`src/rtl/mem_arbiter.sv`:
```
// Arbitrates the external memory bus between instruction fetch and data load/store.
// Data wins ties unless fetch has lost STARVE_LIMIT times in a row; a watchdog aborts hung accesses.
module mem_arbiter #(
    parameter int STARVE_LIMIT = 4,
    parameter int TIMEOUT      = 255
) (
    input  logic        clk,
    input  logic        rst,
    input  logic        f_req,
    input  logic [15:0] f_addr,
    output logic        f_ack,
    output logic [15:0] f_rdata,
    output logic        f_err,
    input  logic        d_req,
    input  logic        d_we,
    input  logic [15:0] d_addr,
    input  logic [15:0] d_wdata,
    output logic        d_ack,
    output logic [15:0] d_rdata,
    output logic        d_err,
    output logic [15:0] m_addr,
    output logic [15:0] m_wdata,
    output logic        m_read,
    output logic        m_write,
    output logic        m_instr_access,
    output logic        m_read_done,
    input  logic [15:0] m_rdata,
    input  logic        m_busy,
    input  logic        m_ready,
    output logic [1:0]  owner
);
    localparam logic [1:0] ST_IDLE  = 2'd0;
    localparam logic [1:0] ST_ISSUE = 2'd1;
    localparam logic [1:0] ST_WAIT  = 2'd2;
    localparam logic [1:0] ST_DONE  = 2'd3;

    localparam logic [1:0] OWN_NONE  = 2'b00;
    localparam logic [1:0] OWN_FETCH = 2'b01;
    localparam logic [1:0] OWN_DATA  = 2'b10;

    localparam logic [3:0] STARVE_MAX = 4'(STARVE_LIMIT);
    localparam logic [7:0] WD_LAST    = 8'(TIMEOUT - 1);

    logic [1:0]  state;
    logic [1:0]  owner_q;
    logic [15:0] addr_q;
    logic [15:0] wdata_q;
    logic [15:0] rdata_q;
    logic        we_q;
    logic        err_q;
    logic [3:0]  starve_cnt;
    logic [7:0]  wd_cnt;

    logic grant_fetch;
    logic is_write;
    logic strobe;

    assign grant_fetch = f_req && (!d_req || starve_cnt == STARVE_MAX);
    assign is_write    = (owner_q == OWN_DATA) && we_q;
    assign strobe      = (state == ST_ISSUE) && !m_busy;

    always_ff @(posedge clk) begin
        if (!rst) begin
            state      <= ST_IDLE;
            owner_q    <= OWN_NONE;
            addr_q     <= '0;
            wdata_q    <= '0;
            rdata_q    <= '0;
            we_q       <= 1'b0;
            err_q      <= 1'b0;
            starve_cnt <= '0;
            wd_cnt     <= '0;
        end else begin
            case (state)
                ST_IDLE: begin
                    if (f_req || d_req) begin
                        state <= ST_ISSUE;
                        if (grant_fetch) begin
                            owner_q    <= OWN_FETCH;
                            addr_q     <= f_addr;
                            we_q       <= 1'b0;
                            starve_cnt <= '0;
                        end else begin
                            owner_q <= OWN_DATA;
                            addr_q  <= d_addr;
                            we_q    <= d_we;
                            wdata_q <= d_wdata;
                            // Only a data grant that actually bypasses a waiting fetch counts toward starvation
                            if (!f_req)
                                starve_cnt <= '0;
                            else if (starve_cnt != STARVE_MAX)
                                starve_cnt <= starve_cnt + 4'd1;
                        end
                    end
                end
                ST_ISSUE: begin
                    if (!m_busy) begin
                        state  <= ST_WAIT;
                        wd_cnt <= '0;
                    end
                end
                ST_WAIT: begin
                    // m_ready takes precedence over a watchdog expiry in the same cycle
                    if (m_ready) begin
                        rdata_q <= m_rdata;
                        err_q   <= 1'b0;
                        state   <= ST_DONE;
                    end else if (wd_cnt == WD_LAST) begin
                        rdata_q <= 16'hFFFF;
                        err_q   <= 1'b1;
                        state   <= ST_DONE;
                    end else begin
                        wd_cnt <= wd_cnt + 8'd1;
                    end
                end
                ST_DONE: begin
                    state   <= ST_IDLE;
                    owner_q <= OWN_NONE;
                    wd_cnt  <= '0;
                end
                default: state <= ST_IDLE;
            endcase
        end
    end

    assign m_addr         = addr_q;
    assign m_wdata        = wdata_q;
    assign m_read         = strobe && !is_write;
    assign m_write        = strobe && is_write;
    assign m_instr_access = (owner_q == OWN_FETCH) && (state != ST_IDLE);
    assign m_read_done    = (state == ST_DONE) && !is_write;
    assign owner          = owner_q;

    assign f_ack   = (state == ST_DONE) && (owner_q == OWN_FETCH);
    assign d_ack   = (state == ST_DONE) && (owner_q == OWN_DATA);
    assign f_rdata = rdata_q;
    assign d_rdata = rdata_q;
    assign f_err   = f_ack && err_q;
    assign d_err   = d_ack && err_q;
endmodule

```
`config.mk`:
```
export PLATFORM = ihp-sg13g2
export DESIGN_NAME = mem_arbiter
export DESIGN_NICKNAME = d
export VERILOG_FILES = /design/src/rtl/mem_arbiter.sv
export SDC_FILE = /design/constraint.sdc
export NUM_CORES = 1
export LEC_CHECK = 0
export ABC_AREA = 1
export BUFFER_PORTS_ARGS = -buffer_cell sg13g2_buf_2
export CAP_MARGIN = 20
export CORE_MARGIN = 17
export CORE_UTILIZATION = 54
export CTS_BUF_LIST = sg13g2_buf_16
export DETAILED_ROUTE_END_ITERATION = 16
export HOLD_SLACK_MARGIN = 0.02
export PLACE_DENSITY = 0.95
export SYNTH_ARGS = -nofsm -noshare
export SYNTH_HDL_FRONTEND = slang
export SYNTH_SLANG_ARGS = --single-unit
```
`constraint.sdc`:
```
create_clock -name clk -period 2.3 [get_ports clk]
set_input_delay 0.46 -clock clk [delete_from_list [all_inputs] [get_ports clk]]
set_output_delay 0.46 -clock clk [all_outputs]
set_load 0.05 [all_outputs]
```
`ihp-sg13g2_excerpts/config.mk`:
```
# Excerpt of ihp-sg13g2/config.mk
# A value set with ?= is a default, which the design's own settings replace.
export DONT_USE_CELLS += \
sg13g2_lgcp_1 \
sg13g2_sighold \
sg13g2_slgcp_1 \
sg13g2_dfrbp_2
export CORE_MARGIN ?= 17.5
export PLACE_DENSITY ?= 0.65
export MIN_ROUTING_LAYER    ?= Metal2
export MAX_ROUTING_LAYER    ?= Metal5
```
`ihp-sg13g2_excerpts/tech.lef`:
```
# Excerpt of ihp-sg13g2/lef/sg13g2_tech.lef
LAYER Metal1
  TYPE ROUTING ;
  DIRECTION HORIZONTAL ;
  PITCH 0.42 ;
  WIDTH 0.16 ;
END Metal1
LAYER Metal2
  TYPE ROUTING ;
  DIRECTION VERTICAL ;
  PITCH 0.48 ;
  WIDTH 0.20 ;
END Metal2
LAYER Metal3
  TYPE ROUTING ;
  DIRECTION HORIZONTAL ;
  PITCH 0.42 ;
  WIDTH 0.20 ;
END Metal3
LAYER Metal4
  TYPE ROUTING ;
  DIRECTION VERTICAL ;
  PITCH 0.48 ;
  WIDTH 0.20 ;
END Metal4
LAYER Metal5
  TYPE ROUTING ;
  DIRECTION HORIZONTAL ;
  PITCH 0.42 ;
  WIDTH 0.20 ;
END Metal5
# Excerpt of ihp-sg13g2/lef/sg13g2_stdcell.lef
SITE CoreSite
  CLASS CORE ;
  SIZE 0.48 BY 3.78 ;
END CoreSite
```
`ihp-sg13g2_excerpts/setRC.tcl`:
```
# Excerpt of ihp-sg13g2/setRC.tcl
# Resistance in kohm and capacitance in pF, per um of wire. Final timing uses extracted values instead.
set_layer_rc -layer Metal2 -resistance 2.53519E-03 -capacitance 1.69121E-04
set_layer_rc -layer Metal3 -resistance 1.54329E-03 -capacitance 1.82832E-04
set_layer_rc -layer Metal4 -resistance 6.31424E-04 -capacitance 1.66454E-04
set_layer_rc -layer Metal5 -resistance 6.84051E-04 -capacitance 8.57431E-05
set_wire_rc -signal -resistance 2.07259E-03 -capacitance 1.73072E-04
set_wire_rc -clock -resistance 2.48603E-03 -capacitance 1.44812E-04
```
`ihp-sg13g2_excerpts/cells.lib`:
```
/* An excerpt, not the whole library; the values are those that the flow read. Cells: for some kinds
   of gate, the type with the most instances after synthesis of run 1. It also covers part of the
   worst setup path after layout of run 1. Some of that path's arcs have their delay table, with
   only the index points near the path's slews and loads. Other cells, attributes and tables are
   omitted. */
/* ihp-sg13g2/lib/sg13g2_stdcell_typ_1p20V_25C.lib */
library (sg13g2_stdcell_typ_1p20V_25C) {
  delay_model : table_lookup;
  capacitive_load_unit (1,pf);
  leakage_power_unit : "1pW";
  time_unit : "1ns";
  voltage_unit : "1V";
  nom_temperature : 25;
  nom_voltage : 1.2;
  operating_conditions (sg13g2_stdcell_typ_1p20V_25C) {
    process : 1;
    temperature : 25;
    voltage : 1.2;
  }
  lu_table_template (TIMING_DELAY_7x7ds1) {
    variable_1 : input_net_transition;
    variable_2 : total_output_net_capacitance;
  }
  cell (sg13g2_a21oi_1) {
    area : 9.072;
    cell_leakage_power : 114.477;
    pin (Y) {
      direction : "output";
      function : "!((A1*A2)+B1)";
      max_capacitance : 0.3;
    }
    pin (A1) {
      direction : "input";
      capacitance : 0.00301392;
    }
    pin (A2) {
      direction : "input";
      capacitance : 0.00304949;
    }
    pin (B1) {
      direction : "input";
      capacitance : 0.00287829;
    }
  }
  cell (sg13g2_and2_1) {
    area : 9.072;
    pin (X) {
      direction : "output";
      function : "(A*B)";
      max_capacitance : 0.3;
      timing () {
        related_pin : "A";
        timing_sense : positive_unate;
        timing_type : combinational;
        cell_rise (TIMING_DELAY_7x7ds1) {
          index_1 ("0.174, 0.3294, 0.6408");
          index_2 ("0.001, 0.0234");
          values ( \
            "0.119611, 0.190195", \
            "0.149466, 0.222967", \
            "0.189275, 0.270038" \
          );
        }
      }
    }
    pin (A) {
      direction : "input";
      capacitance : 0.00254256;
    }
    pin (B) {
      direction : "input";
      capacitance : 0.00253612;
    }
  }
  cell (sg13g2_buf_2) {
    area : 9.072;
    pin (X) {
      direction : "output";
      function : "A";
      max_capacitance : 0.6;
      timing () {
        related_pin : "A";
        timing_sense : positive_unate;
        timing_type : combinational;
        cell_rise (TIMING_DELAY_7x7ds1) {
          index_1 ("0.0186, 0.0966, 0.174");
          index_2 ("0.0468, 0.078, 0.1296");
          values ( \
            "0.126202, 0.169967, 0.241918", \
            "0.164723, 0.20844, 0.280341", \
            "0.190429, 0.234213, 0.306203" \
          );
        }
      }
    }
    pin (A) {
      direction : "input";
      capacitance : 0.00261926;
    }
  }
  cell (sg13g2_dfrbpq_1) {
    area : 48.9888;
    cell_leakage_power : 510.516;
    pin (Q) {
      direction : "output";
      function : "IQ";
      max_capacitance : 0.3;
      timing () {
        related_pin : "CLK";
        timing_sense : non_unate;
        timing_type : rising_edge;
        cell_rise (TIMING_DELAY_7x7ds1) {
          index_1 ("0.0186, 0.0966");
          index_2 ("0.001, 0.0234, 0.039");
          values ( \
            "0.156312, 0.221556, 0.264872", \
            "0.193883, 0.259702, 0.303134" \
          );
        }
      }
    }
    pin (CLK) {
      direction : "input";
      capacitance : 0.00276968;
    }
    pin (D) {
      direction : "input";
      capacitance : 0.00141962;
    }
    pin (RESET_B) {
      direction : "input";
      capacitance : 0.00508666;
    }
    ff (IQ,IQN) {
      clear : "RESET_B'";
      clocked_on : "CLK";
      next_state : "D";
    }
  }
  cell (sg13g2_inv_1) {
    area : 5.4432;
    cell_leakage_power : 63.0032;
    pin (Y) {
      direction : "output";
      function : "!(A)";
      max_capacitance : 0.3;
    }
    pin (A) {
      direction : "input";
      capacitance : 0.00286745;
    }
  }
  cell (sg13g2_nand2_1) {
    area : 7.2576;
    cell_leakage_power : 81.2456;
    pin (Y) {
      direction : "output";
      function : "!(A*B)";
      max_capacitance : 0.3;
      timing () {
        related_pin : "B";
        timing_sense : negative_unate;
        timing_type : combinational;
        cell_fall (TIMING_DELAY_7x7ds1) {
          index_1 ("0.0966, 0.174");
          index_2 ("0.001, 0.0234, 0.039");
          values ( \
            "0.0596944, 0.16506, 0.229528", \
            "0.0739712, 0.196359, 0.264002" \
          );
        }
      }
    }
    pin (A) {
      direction : "input";
      capacitance : 0.00288593;
    }
    pin (B) {
      direction : "input";
      capacitance : 0.00297812;
    }
  }
  cell (sg13g2_nor3_1) {
    area : 9.072;
    pin (Y) {
      direction : "output";
      function : "!(A+B+C)";
      max_capacitance : 0.3;
      timing () {
        related_pin : "C";
        timing_sense : negative_unate;
        timing_type : combinational;
        cell_rise (TIMING_DELAY_7x7ds1) {
          index_1 ("0.0966, 0.174");
          index_2 ("0.001, 0.0234, 0.039");
          values ( \
            "0.079928, 0.28532, 0.42247", \
            "0.0963977, 0.315647, 0.452484" \
          );
        }
      }
    }
    pin (A) {
      direction : "input";
      capacitance : 0.00301098;
    }
    pin (B) {
      direction : "input";
      capacitance : 0.00302226;
    }
    pin (C) {
      direction : "input";
      capacitance : 0.00289876;
    }
  }
}
```
==> Word-level counts from Yosys, hierarchy flattened <==
Index checks and enable logic that the tools add are counted.
{ "op_classes": {"n_reduce_logical": 28, "add_sub_neg": 2, "bitwise": 1, "eq_ne": 14, "n_mux": 21} }
{ "op_table": {"columns": ["op", "n"], "rows": [
  ["$mux 16", 3],
  ["$mux 8", 3],
  ["$pmux 8 s3", 1],
  ["$mux 2", 6],
  ["$mux 4", 3],
  ["$logic_and 1x1->1", 11],
  ["$reduce_and 3->1", 3],
  ["$add 8x1->8 const B", 1],
  ["$eq 8x8->1 const B", 1],
  ["$ne 2x2->1 const B", 4],
  ["$pmux 2 s4", 1],
  ["$eq 2x2->1 const B", 3],
  ["$reduce_and 2->1", 3],
  ["$reduce_bool 2->1", 3],
  ["$add 4x1->4 const B", 1],
  ["$eq 2x1->1 const B", 2],
  ["$eq 4x3->1 const B", 1],
  ["$ne 4x3->1 const B", 1],
  ["$pmux 2 s2", 1],
  ["$reduce_and 4->1", 1],
  ["$logic_not 1->1", 3],
  ["$mux 1", 3],
  ["$ne 3x1->1 const B", 1],
  ["$ne 3x3->1 const B", 1],
  ["other kinds (4)", 5]
]} }
{ "totals": {"inputBits": 71, "word_cells": 75, "reg_bits": 66, "out_inout_bits": 74} }

==> Logic depth before layout (Yosys ltp) <==
Gate-level depths: netlist of run 1.
{ "logic_depth": {"word_depth": 6, "ltp_mapped": 11, "mapped_depth_nobuf": 10} }

==> Worst setup path after synthesis of run 1 <==
Ideal clock, no wire load.
{ "synth_timing": {"kind": "register -> output", "from": "reg owner_q[0], in the netlist owner[0]", "to": "out f_err", "required_ps": 1840, "path_slack_ps": 543, "path_buffers": 0, "path_stages_with_launch": 4, "arrival_ps": 1297, "path_cell_list": "dfrbpq_1 > inv_1 > nor3_1 > and2_1"} }
{ "synth_between": {"elab_chain_cells": 3} }
{ "synth_rtl": {"columns": ["element", "line", "source"], "rows": [
  ["start, declared", "45", "logic [1:0] owner_q;"],
  ["start signal, assigned", "65", "owner_q <= OWN_NONE;"],
  ["start signal, assigned", "79", "owner_q <= OWN_FETCH;"],
  ["start signal, assigned", "84", "owner_q <= OWN_DATA;"],
  ["$eq 2x1->1", "134", "assign f_ack = (state == ST_DONE) && (owner_q == OWN_FETCH);"],
  ["$logic_and 1x1->1", "134", null],
  ["via f_ack", "11", "output logic f_ack,"],
  ["$logic_and 1x1->1", "138", "assign f_err = f_ack && err_q;"],
  ["end, declared", "13", "output logic f_err,"]
]} }
The timed path passes the listed nets, and every way through them passes these cells.

==> Worst setup path in the final report of run 1 <==
{ "layout_timing": {"from": "reg state[0]", "to": "out f_err"} }
{ "layout_between": {"elab_chain_cells": 3} }
{ "layout_rtl": {"columns": ["element", "line", "source"], "rows": [
  ["start, declared", "44", "logic [1:0] state;"],
  ["start signal, assigned", "64", "state <= ST_IDLE;"],
  ["start signal, assigned", "77", "state <= ST_ISSUE;"],
  ["start signal, assigned", "98", "state <= ST_WAIT;"],
  ["$eq 2x2->1", "134", null],
  ["$logic_and 1x1->1", "134", null],
  ["$logic_and 1x1->1", "138", null]
]} }
No other way between the ends.

==> Cells and area after synthesis of run 1, for the excerpt's cell types <==
{ "synth_cell_usage": {"columns": ["lib_cell", "n", "total_area_um2"], "rows": [
  ["dfrbpq_1", 66, 3233.3],
  ["nand2_1", 62, 450.0],
  ["a21oi_1", 54, 489.9],
  ["inv_1", 54, 293.9],
  ["nor3_1", 8, 72.6],
  ["and2_1", 3, 27.2],
  ["buf_2", 2, 18.1],
  ["types not in the excerpt (21)", 169, 1647.5],
  ["total", 418, 6232.5]
]} }

==> Slew, load and delay along the final worst setup path of run 1 <==
With extracted wires. A load is pins plus wire; the timer also models wire resistance, so a delay can differ from the table's value at that load.
{ "layout_path_start": {"kind": "register -> output", "launch_clk_at_ns": 0.2060} }
{ "layout_arcs": {"columns": ["lib_cell", "pins", "edges", "wire_delay_in_ns", "input_slew_ns", "fanout", "output_load_pF", "cell_delay_ns"], "rows": [
  ["dfrbpq_1", "CLK->Q", "rise->rise", 0.0000, 0.0236, 7, 0.0331, 0.2507],
  ["nand2_1", "B->Y", "rise->fall", 0.0003, 0.1395, 4, 0.0197, 0.1634],
  ["nor3_1", "C->Y", "fall->rise", 0.0003, 0.1340, 2, 0.0112, 0.1848],
  ["and2_1", "A->X", "rise->rise", 0.0002, 0.1826, 1, 0.0034, 0.1290],
  ["buf_2", "A->X", "rise->rise", 0.0000, 0.0334, 1, 0.0531, 0.1418]
]} }
{ "layout_path_end": {"arrival_ns": 1.0772, "required_ns": 1.8400, "path_slack_ns": 0.7628} }

==> results of run 1 <==
[per-stage QoR]
stage | instance area [sq um] | setup slack, ns | hold WS (ns) | util | cells
after detailed placement | 7830 | 0.686 | 0.279 | 0.716 | 620
after global routing | 8670 | 0.685 | 0.302 | 0.794 | 651
after CTS | 8670 | 0.760 | 0.284 | 0.794 | 651
after floorplan | 6700 | 0.543 | 0.262 | - | 483
final | 8670 | 0.763 | 0.282 | 0.794 | 651
after global placement | 7830 | 0.756 | 0.273 | 0.716 | 620
[power by group]
group          internal [mW]  total, mW  switching, mW
combinational          0.141      0.462          0.322
clock                   1.08       1.52          0.435
sequential              1.66       1.69         0.0335
total                   2.88       3.67          0.790
[how the worst max path moves through the flow]
stage | start | to | slack [ns] | cells past startpoint
6_report | state[0]$_SDFFE_PN0P_ | f_err | 0.76 | 4
5_1_grt | state[0]$_SDFFE_PN0P_ | m_wdata[15]$_SDFFE_PN0P_ | 0.69 | 8
4_1_cts | state[0]$_SDFFE_PN0P_ | f_err | 0.76 | 4
3_5_place_dp | f_req | m_wdata[13]$_SDFFE_PN0P_ | 0.69 | 8
3_3_place_gp | f_req | m_wdata[13]$_SDFFE_PN0P_ | 0.76 | 8
2_1_floorplan | owner[0]$_SDFFE_PN0P_ | f_err | 0.54 | 3
[worst register-to-register path: cells and delay by family, from the launching register on]
kind,cells,stage delay (ns)
AOI/OAI and AO/OA,3,0.40
buffers and inverters,3,0.36
and+or+nand+nor,2,0.36
DFF,1,0.23
[routing by layer]
metal	vias up	part of all wire	wire [um]	global-route usage
Metal5	-	0	0	0
Metal4	0	0.047	717	0.00232
Metal3	133	0.41	6220	0.144
Metal2	1487	0.54	8240	0.280
Metal1	1745	-	-	-
[cell type report]
cell class	instances	area, sq um
sequential	66	3230
clock inverter	14	76.2
inverter	60	356
clock buffer	17	771
multi-input combinational	259	2270
timing repair buffer	169	1490
tie	66	479
fill	452	2250
[cells in the final DEF, fill, tap and decap left out]
master | Yosys | layout
nor2_2 | 5 | 5
buf_2 | 2 | 144
xor2_1 | 1 | 1
buf_16 | 0 | 17
dfrbpq_1 | 66 | 66
nor2b_1 | 26 | 26
nand2_2 | 15 | 15
and2_1 | 3 | 3
nand3_1 | 10 | 10
a21oi_1 | 54 | 54
and3_1 | 1 | 1
nor2b_2 | 2 | 2
inv_1 | 54 | 68
nor3_1 | 8 | 8
nand3b_1 | 1 | 1
inv_4 | 2 | 2
o21ai_1 | 36 | 36
a21oi_2 | 3 | 3
inv_2 | 3 | 3
buf_1 | 21 | 25
a221oi_1 | 1 | 1
nand4_1 | 1 | 1
nor2_1 | 29 | 29
tiehi | 1 | 66
nand2_1 | 62 | 62
nor3_2 | 1 | 1
inv_8 | 1 | 1
[sequential cells by signal, indices dropped and copies added (netlist names), 2 cells and up]
| name | count |
|---|---|
| m_addr | 16 |
| d_rdata | 16 |
| starve_cnt | 4 |
| wd_cnt | 8 |
| m_wdata | 16 |
| state | 2 |
| owner | 2 |
[cell families (layout without fill, tap and decap cells)]
family	after synthesis	in the layout	share of synthesized area
other cells	1	66	0.00116
buf+inv	92	260	0.116
compound gates	94	94	0.140
simple gates	164	164	0.222
xor+xnor	1	1	0.00233
flops	66	66	0.519
[cells in the mapped netlist, types with 3 or more instances]
cell | instances | area [sq um]
buf_1 | 21 | 152
a21oi_2 | 3 | 43.5
buf_8 | 7 | 165
nor2_2 | 5 | 54.4
nand3_1 | 10 | 90.7
nor3_1 | 8 | 72.6
nand2_2 | 15 | 163
and2_1 | 3 | 27.2
nand2_1 | 62 | 450
inv_2 | 3 | 21.8
o21ai_1 | 36 | 327
nor2_1 | 29 | 210
a21oi_1 | 54 | 490
dfrbpq_1 | 66 | 3230
nor2b_1 | 26 | 236
inv_1 | 54 | 294
==> impl_metrics.tcl, run 1 <==
set metrics [dict create \
    cp_num_buf_inv 1 \
    rows 27 \
    grt_usage 0.102 \
    hp-class "reg -> reg" \
    route.vias.total 3365 \
    drtIter0Drc 388 \
    ff2ff_path_depth 8 \
    syn_area_per_cell_sq_um 14.9 \
    p_per_area_nw_per_um2 423 \
    cpLargestDelayFamily "simple AND/OR/NAND/NOR gates" \
    finalSetupTns_ns 0 \
    grt_pass1_vias 3352 \
    design.core.area_sq_um 10900 \
    final_nets 710 \
    ant_nets 0 \
    syn_area_sq_um 6230 \
    tapCellCount 0 \
    post-route-period-util 0.668 \
    grt_max_degree 17 \
    finalSetupViolCount 0 \
    cts.sink_count 66 \
    die_y_um 141 \
    vias_per_cell 5.17 \
    wl_per_cell_um 23.3 \
    relSlewSlack 0.900 \
    hold_viol 0 \
    synth_cell_type_count 28 \
    cp.arrival_ns 1.08 \
    cts_setup_buffers 0 \
    clk_pin_slew_ns 0.02 \
    gp_congestion 0.591 \
    port_buffers 144 \
    htree_levels 4 \
    post-dp-hpwl_mm 11.6 \
    violations "max-fanout violations" \
    tritoncts "built" \
    fin_skew_ns 0.00709 \
    status "finished, violations left" \
    r2r_end "m_wdata[15]$_SDFFE_PN0P_" \
    crit_path_start_kind "register" \
    die_w_um 141 \
    antennaDiodeCount 0 \
    cts_resized 0 \
    vdd_ir_drop_max_v 0.00852 \
    drv_slew 0 \
    ios 145 \
    rsz0062_at_grt "no" \
    fanout_violations 1 \
    grt_pass1_wl_mm 22.7 \
    yosys_most_used_dff "dfrbpq_1" \
    r2r-start "state[0]$_SDFFE_PN0P_" \
    fin_crit_ns 1.54 \
    crit_chain "nand2_1 -> nor3_1 -> and2_1 -> buf_2" \
    finalPower_mw 3.67 \
    wl_mm 15.2 \
    r2r_slack_ns 0.83 \
    start_util 0.571 \
    required_ns 1.84 \
    fmax_mhz 651 \
    syn_to_final_growth_pct 39.2 \
    hold_start "wd_cnt[5]$_SDFFE_PN0P_" \
    drive_above_1_share 0.296 \
    cpPeakStageDelay_ns 0.25 \
    crit_fanout 7 \
    hold_depth 2 \
    ys_seq_elements 66 \
    drtPass1Iterations 4 \
    tightest_slew_ns 0.250 \
    synth_cells 418 \
    grt.overflow.total 0 \
    crit_type "reg -> out" \
    cp-end-kind "primary output" \
    max_cap_violations 0 \
    dieArea_sq_um 20000 \
    whs_endpoint "wd_cnt[5]$_SDFFE_PN0P_" \
    drc 0 \
    clkLatencyLatePin_ns 0.21 \
    numCtsBuffers 17 \
    antenna_found_initial 0 \
    clk_path_buf_depth 2 \
    critPathSlowestCell "dfrbpq_1" \
    cts_hold_buf 0 \
    p_leak_nw 208 \
    ys_seq_area_frac 0.519 \
    cts-root-buf "buf_16" \
    yosysWarnings 1 \
]
(Power assumes the default switching activity.)
==> run 2, diff against run 1 <==
--- a/config.mk
+++ b/config.mk
@@ -9,11 +9,11 @@
 export BUFFER_PORTS_ARGS = -buffer_cell sg13g2_buf_2
 export CAP_MARGIN = 20
 export CORE_MARGIN = 17
-export CORE_UTILIZATION = 54
+export CORE_UTILIZATION = 46
 export CTS_BUF_LIST = sg13g2_buf_16
 export DETAILED_ROUTE_END_ITERATION = 16
 export HOLD_SLACK_MARGIN = 0.02
-export PLACE_DENSITY = 0.95
+export PLACE_DENSITY = 0.9
 export SYNTH_ARGS = -nofsm -noshare
 export SYNTH_HDL_FRONTEND = slang
 export SYNTH_SLANG_ARGS = --single-unit
==> constraint.sdc (replaced) <==
create_clock -name clk -period 1.4 [get_ports clk]
set_input_delay 0.28 -clock clk [delete_from_list [all_inputs] [get_ports clk]]
set_output_delay 0.28 -clock clk [all_outputs]
set_load 0.05 [all_outputs]
==> run 2 against run 1 <==
Against the previous run: the flow still finishes with violations (max-fanout violations); register-to-register slack got worse by 0.70 ns; power rose by 64%; critical path depth grew 4; setup slack got worse by 0.63 ns; sequential cell count unchanged; clock power up 62%; clock skew hardly changed; highest routed layer unchanged.
==> impl_metrics.tcl, run 2 (same netlist as run 1, synthesis figures left out) <==
set metrics [dict create \
    status "finished, violations left" \
    violations "max-fanout violations" \
    post-route-period-util 0.905 \
    finalPower_mw 6.02 \
    cts-root-buf "buf_16" \
    vias_per_cell 4.87 \
    crit_path_start_kind "register" \
    multiInputGateArea_sq_um 2280 \
    drtPass1Iterations 4 \
    tritoncts "built" \
    layout_commonest_cell "buf_2" \
    p_leak_nw 333 \
    gp_congestion 0.576 \
    start_util 0.475 \
    hold_viol 0 \
    vdd_ir_drop_max_v 0.0238 \
    final-seq-area_sq_um 3230 \
    wl_metal2_mm 7.46 \
    final_nets 717 \
    antennaDiodeCount 0 \
    required_ns 1.48 \
    metal3_length_mm 6.42 \
    grt_max_degree 17 \
    design.core.area_sq_um 13100 \
    hp-class "in -> reg" \
    intPower_mw 4.75 \
    drc 0 \
    crit_fanout 7 \
    clk_path_buf_depth 2 \
    fill_cells 655 \
    numCtsBuffers 17 \
    relSlewSlack 0.928 \
    power.share.combinational 0.128 \
    fin_crit_ns 1.27 \
    placed_cells 627 \
    mostFrequentLayoutCells "147 x buf_2, 68 x inv_1, 66 x dfrbpq_1, 66 x tiehi, 60 x nand2_1" \
    port_buffers 144 \
    cp.arrival_ns 1.35 \
    grt_pass1_wl_mm 21.8 \
    die_w_um 150 \
    wl_per_cell_um 21.6 \
    sw_frac_of_total 0.210 \
    antenna_found_initial 0 \
    htree_levels 4 \
    fanout_violations 1 \
    switchingPower_mw 1.27 \
    fin_util 0.670 \
    tapCellCount 0 \
    wl_metal4_um 355 \
    clkPwrFrac 0.411 \
    wl_mm 14.2 \
    grt_pass1_vias 3346 \
    cp-end-kind "register" \
    fmax_mhz 789 \
    finalNonFillerCells 658 \
    post-dp-hpwl_mm 11.7 \
    route.vias.total 3204 \
    clk_pin_slew_ns 0.02 \
    grt_usage 0.0859 \
    cts_hold_buf 0 \
    cts.sink_count 66 \
    power_frac_seq 0.461 \
    rsz0062_at_grt "no" \
    fin_skew_ns 0.00674 \
    rows 30 \
    clkLatencyLatePin_ns 0.21 \
    tightest_slew_ns 0.180 \
    die_y_um 150 \
    dieArea_sq_um 22600 \
    cts_resized 0 \
    ant_nets 0 \
    drv_slew 0 \
    grt.overflow.total 0 \
    syn_to_final_growth_pct 41.0 \
    ios 145 \
    cts_setup_buffers 0 \
    drive_above_1_share 0.307 \
    crit_type "reg -> reg" \
    max_cap_violations 0 \
    finalSetupViolCount 0 \
    p_per_area_nw_per_um2 685 \
    drtIter0Drc 183 \
]
run 2: cell types whose count changed in the layout (fill, tap and decap cells not counted), sizes merged:
cell	previous run	this run
buf	186	193
run 2: worst paths after layout:
kind	from	to	slack, ns	cells after the start
worst min-delay path	f_addr[8]	m_addr[8]$_SDFFE_PN0P_	0.25	3
worst min register to register	wd_cnt[5]$_SDFFE_PN0P_	wd_cnt[5]$_SDFFE_PN0P_	0.28	2
worst max register to register	state[0]$_SDFFE_PN0P_	starve_cnt[1]$_SDFFE_PN0P_	0.13	8
worst max-delay path	state[0]$_SDFFE_PN0P_	starve_cnt[1]$_SDFFE_PN0P_	0.13	8
run 2: layout make-up:
class / count / share of cell area
Clock buffer: 17 / 0.0878
Clock inverter: 14 / 0.00867
Timing Repair Buffer: 176 / 0.181
Tie cell: 66 / 0.0545
Inverter: 60 / 0.0405
Multi-Input combinational cell: 259 / 0.259
Sequential cell: 66 / 0.368
run 2: critical path, stage by stage, from the launching register on:
cell and delay, ns:
dfrbpq_1 0.24, inv_2 0.05, nand2_2 0.10, a21oi_2 0.10
buf_1 0.19, buf_1 0.18, nand2_1 0.10, xor2_1 0.12
nor2_1 0.06
run 2: per-layer routing:
layer / global-route usage / share of wire / up-vias
Metal2: 0.212 / 0.52 / 1383
Metal5: 0 / 0 / -
Metal4: 0.00183 / 0.025 / 0
Metal1: - / - / 1762
Metal3: 0.138 / 0.45 / 59
run 2: power by group through the flow:
stage               combinational, mW  clock (mW)  sequential, mW
floorplan                       0.351           0            2.97
global placement                0.744           0            2.79
detailed placement              0.765           0            2.79
CTS                             0.770        2.51            2.78
global route                    0.834        2.59            2.79
finish                          0.772        2.47            2.78
run 2: metrics by stage:
| step | hold slack (ns) | cell area (sq um) | setup TNS (ns) | worst slack [ns] |
|---|---|---|---|---|
| 6_report | 0.252 | 8790 | 0 | 0.133 |
| 5_1_grt | 0.249 | 8790 | 0 | 0.0358 |
| 4_1_cts | 0.239 | 8780 | 0 | 0.0609 |
| 3_5_place_dp | 0.279 | 7930 | 0 | 0.0766 |
| 3_3_place_gp | 0.274 | 7920 | 0 | 0.210 |
| 2_1_floorplan | 0.262 | 6700 | -0.349 | -0.177 |
==> run 3, diff against run 2 <==
==> config.mk (replaced) <==
export PLATFORM = ihp-sg13g2
export DESIGN_NAME = mem_arbiter
export DESIGN_NICKNAME = d
export VERILOG_FILES = /design/src/rtl/mem_arbiter.sv
export SDC_FILE = /design/constraint.sdc
export NUM_CORES = 1
export LEC_CHECK = 0
export ABC_AREA = 0
export BUFFER_PORTS_ARGS = -buffer_cell sg13g2_buf_2
export CAP_MARGIN = 20
export CORE_MARGIN = 17
export CORE_UTILIZATION = 45
export CTS_BUF_LIST = sg13g2_buf_16
export DETAILED_ROUTE_END_ITERATION = 16
export PLACE_DENSITY = 0.89
export SYNTH_ARGS = -nofsm -noshare
export SYNTH_HDL_FRONTEND = slang
export SYNTH_SLANG_ARGS = --single-unit
==> run 3 against run 2 <==
Against the previous run: worst hold slack lost 0.019 ns; clock power is essentially flat; register-to-register slack about the same; critical endpoint is now m_write; area after synthesis shrank 5.7%; the flow still finishes with violations (max-fanout violations); synthesized cell count is 11% lower; first-iteration DRC count up 49%.
==> impl_metrics.tcl, run 3 <==
set metrics [dict create \
    post-dp-hpwl_mm 11.4 \
    synth_cell_type_count 26 \
    gp_congestion 0.571 \
    p_leak_nw 305 \
    cp-end-kind "primary output" \
    clk_path_buf_depth 2 \
    syn_to_final_growth_pct 43.6 \
    port_buffers 144 \
    synthTopCellsByArea "dfrbpq_1 55%, o21ai_1 7.9%, nor3_1 7.7%" \
    drtIter0Drc 272 \
    final_nets 668 \
    clkLatencyLatePin_ns 0.22 \
    violations "max-fanout violations" \
    ant_nets 0 \
    synth_top_cells_by_count "66 x dfrbpq_1, 51 x o21ai_1, 50 x nor3_1" \
    wl_mm 14.3 \
    wl_metal2_mm 8.32 \
    ys_seq_area_frac 0.550 \
    post-route-period-util 0.932 \
    synth_cells 374 \
    synth_top_area_share 0.550 \
    finalNonFillerCells 609 \
    die_w_um 148 \
    numCtsBuffers 17 \
    pre_cts_slack_ns 0.0551 \
    ys_seq_elements 66 \
    placed_cells 576 \
    layout_commonest_cell "buf_2" \
    max_cap_violations 0 \
    status "finished, violations left" \
    crit_chain "buf_1 -> nor3_2 -> nor2b_1 -> buf_2" \
    antennaDiodeCount 0 \
    finalSetupViolCount 0 \
    cpLargestDelayFamily "buffers and inverters" \
    cpPeakStageDelay_ns 0.22 \
    drv_slew 0 \
    synth_top_cell_by_area "dfrbpq_1" \
    mostFrequentLayoutCells "145 x buf_2, 66 x dfrbpq_1, 66 x tiehi, 51 x o21ai_1, 49 x nor3_1" \
    drive_above_1_share 0.274 \
    cp_num_buf_inv 2 \
    yosysWarnings 1 \
    drtPass1Iterations 4 \
    crit_type "reg -> out" \
    fin_crit_ns 1.31 \
    grt_usage 0.0885 \
    fin_util 0.677 \
    grt_pass1_wl_mm 21.5 \
    hold_viol 0 \
    cts.sink_count 66 \
    wl_per_cell_um 23.5 \
    yosys.cell_count.top_type "dfrbpq_1" \
    finalPower_mw 5.93 \
    die_y_um 148 \
    vdd_ir_drop_max_v 0.00739 \
    hp-class "in -> reg" \
    htree_levels 4 \
    tightest_slew_ns 0.281 \
    cp.arrival_ns 1.03 \
    syn_area_sq_um 5880 \
    grt_pass1_vias 3222 \
    metal3_length_mm 5.43 \
    p_per_area_nw_per_um2 703 \
    crit_path_start_kind "register" \
    antenna_found_initial 0 \
    ios 145 \
    drc 0 \
    tapCellCount 0 \
    cts-root-buf "buf_16" \
    design.core.area_sq_um 12500 \
    grt.overflow.total 0 \
    critPathSlowestCell "dfrbpq_1" \
    yosys_most_used_dff "dfrbpq_1" \
    start_util 0.471 \
    wl_metal4_um 569 \
    rsz0062_at_grt "no" \
    grt_max_degree 17 \
    vias_per_cell 5.31 \
    fin_skew_ns 0.0125 \
    rows 29 \
    dieArea_sq_um 22000 \
    required_ns 1.12 \
    finalSetupTns_ns 0 \
    fmax_mhz 766 \
    fanout_violations 1 \
    setup_ws_ns 0.0947 \
    crit_fanout 7 \
    route.vias.total 3232 \
    syn_area_per_cell_sq_um 15.7 \
    tritoncts "built" \
    clk_pin_slew_ns 0.02 \
    relSlewSlack 0.888 \
    cts_hold_buf 0 \
]
## run 3: cell count changes in the layout (fill, tap and decap cells not counted), sizes merged, moves of 2 or more
cell,before,now
buf,193,196
a21oi,57,42
nand2b,0,23
o21ai,36,51
nor2b,28,6
nor2,34,19
xor2,1,3
nand4,1,4
nand3,10,5
or2,0,2
inv,74,38
nor3,9,50
nand2,77,28
## run 3: metrics by stage
stage | area [sq um] | hold WS [ns]
2_1_floorplan | 6350 | 0.265
3_3_place_gp | 7570 | 0.276
3_5_place_dp | 7570 | 0.285
4_1_cts | 8430 | 0.217
5_1_grt | 8440 | 0.203
6_report | 8440 | 0.234
## run 3: cell type report
class | instances | area, sq um
Clock inverter | 14 | 76.2
Sequential cell | 66 | 3230
Clock buffer | 17 | 771
Multi-Input combinational cell | 243 | 2190
Inverter | 24 | 132
Tie cell | 66 | 479
Fill cell | 633 | 4030
Timing Repair Buffer | 179 | 1560
## run 3: final timing paths
| kind | startpoint | endpoint | slack [ns] | cells after the start |
|---|---|---|---|---|
| worst min-delay path | d_wdata[2] | m_wdata[2]$_SDFFE_PN0P_ | 0.23 | 3 |
| worst min register to register | wd_cnt[6]$_SDFFE_PN0P_ | wd_cnt[6]$_SDFFE_PN0P_ | 0.29 | 2 |
| worst max register to register | starve_cnt[0]$_SDFFE_PN0P_ | m_addr[7]$_SDFFE_PN0P_ | 0.12 | 6 |
| worst max-delay path | state[1]$_SDFFE_PN0P_ | m_write | 0.09 | 4 |
## run 3: power breakdown
part           switching (mW)  internal (mW)
Clock                   0.686           1.78
Combinational           0.474          0.228
Sequential             0.0539           2.71
Total                    1.21           4.72
## run 3: what timing repair did
item	CTS	global route
pin swaps	0	1
resized for setup	1	1
setup endpoints to repair	1	24
setup buffers	0	2
## run 3: logic make-up after synthesis
family,count (synthesis),share of synthesized area
xor gates and xnor gates,3,0.00741
other,1,0.00123
DFF,66,0.550
AOI/OAI and AO/OA,96,0.151
and+or+nand+nor,144,0.213
buffers and inverters,64,0.0775
## run 3: metal layers
layer   GRT usage  share of wire  vias up
Metal5          0              0        -
Metal4    0.00272          0.040        0
Metal3      0.119           0.38       93
Metal2      0.248           0.58     1445
Metal1          -              -     1694
## run 3: worst min-delay path, stage by stage
cell     delay, ns
buf_2         0.06
nand2_1       0.03
a21oi_1       0.05
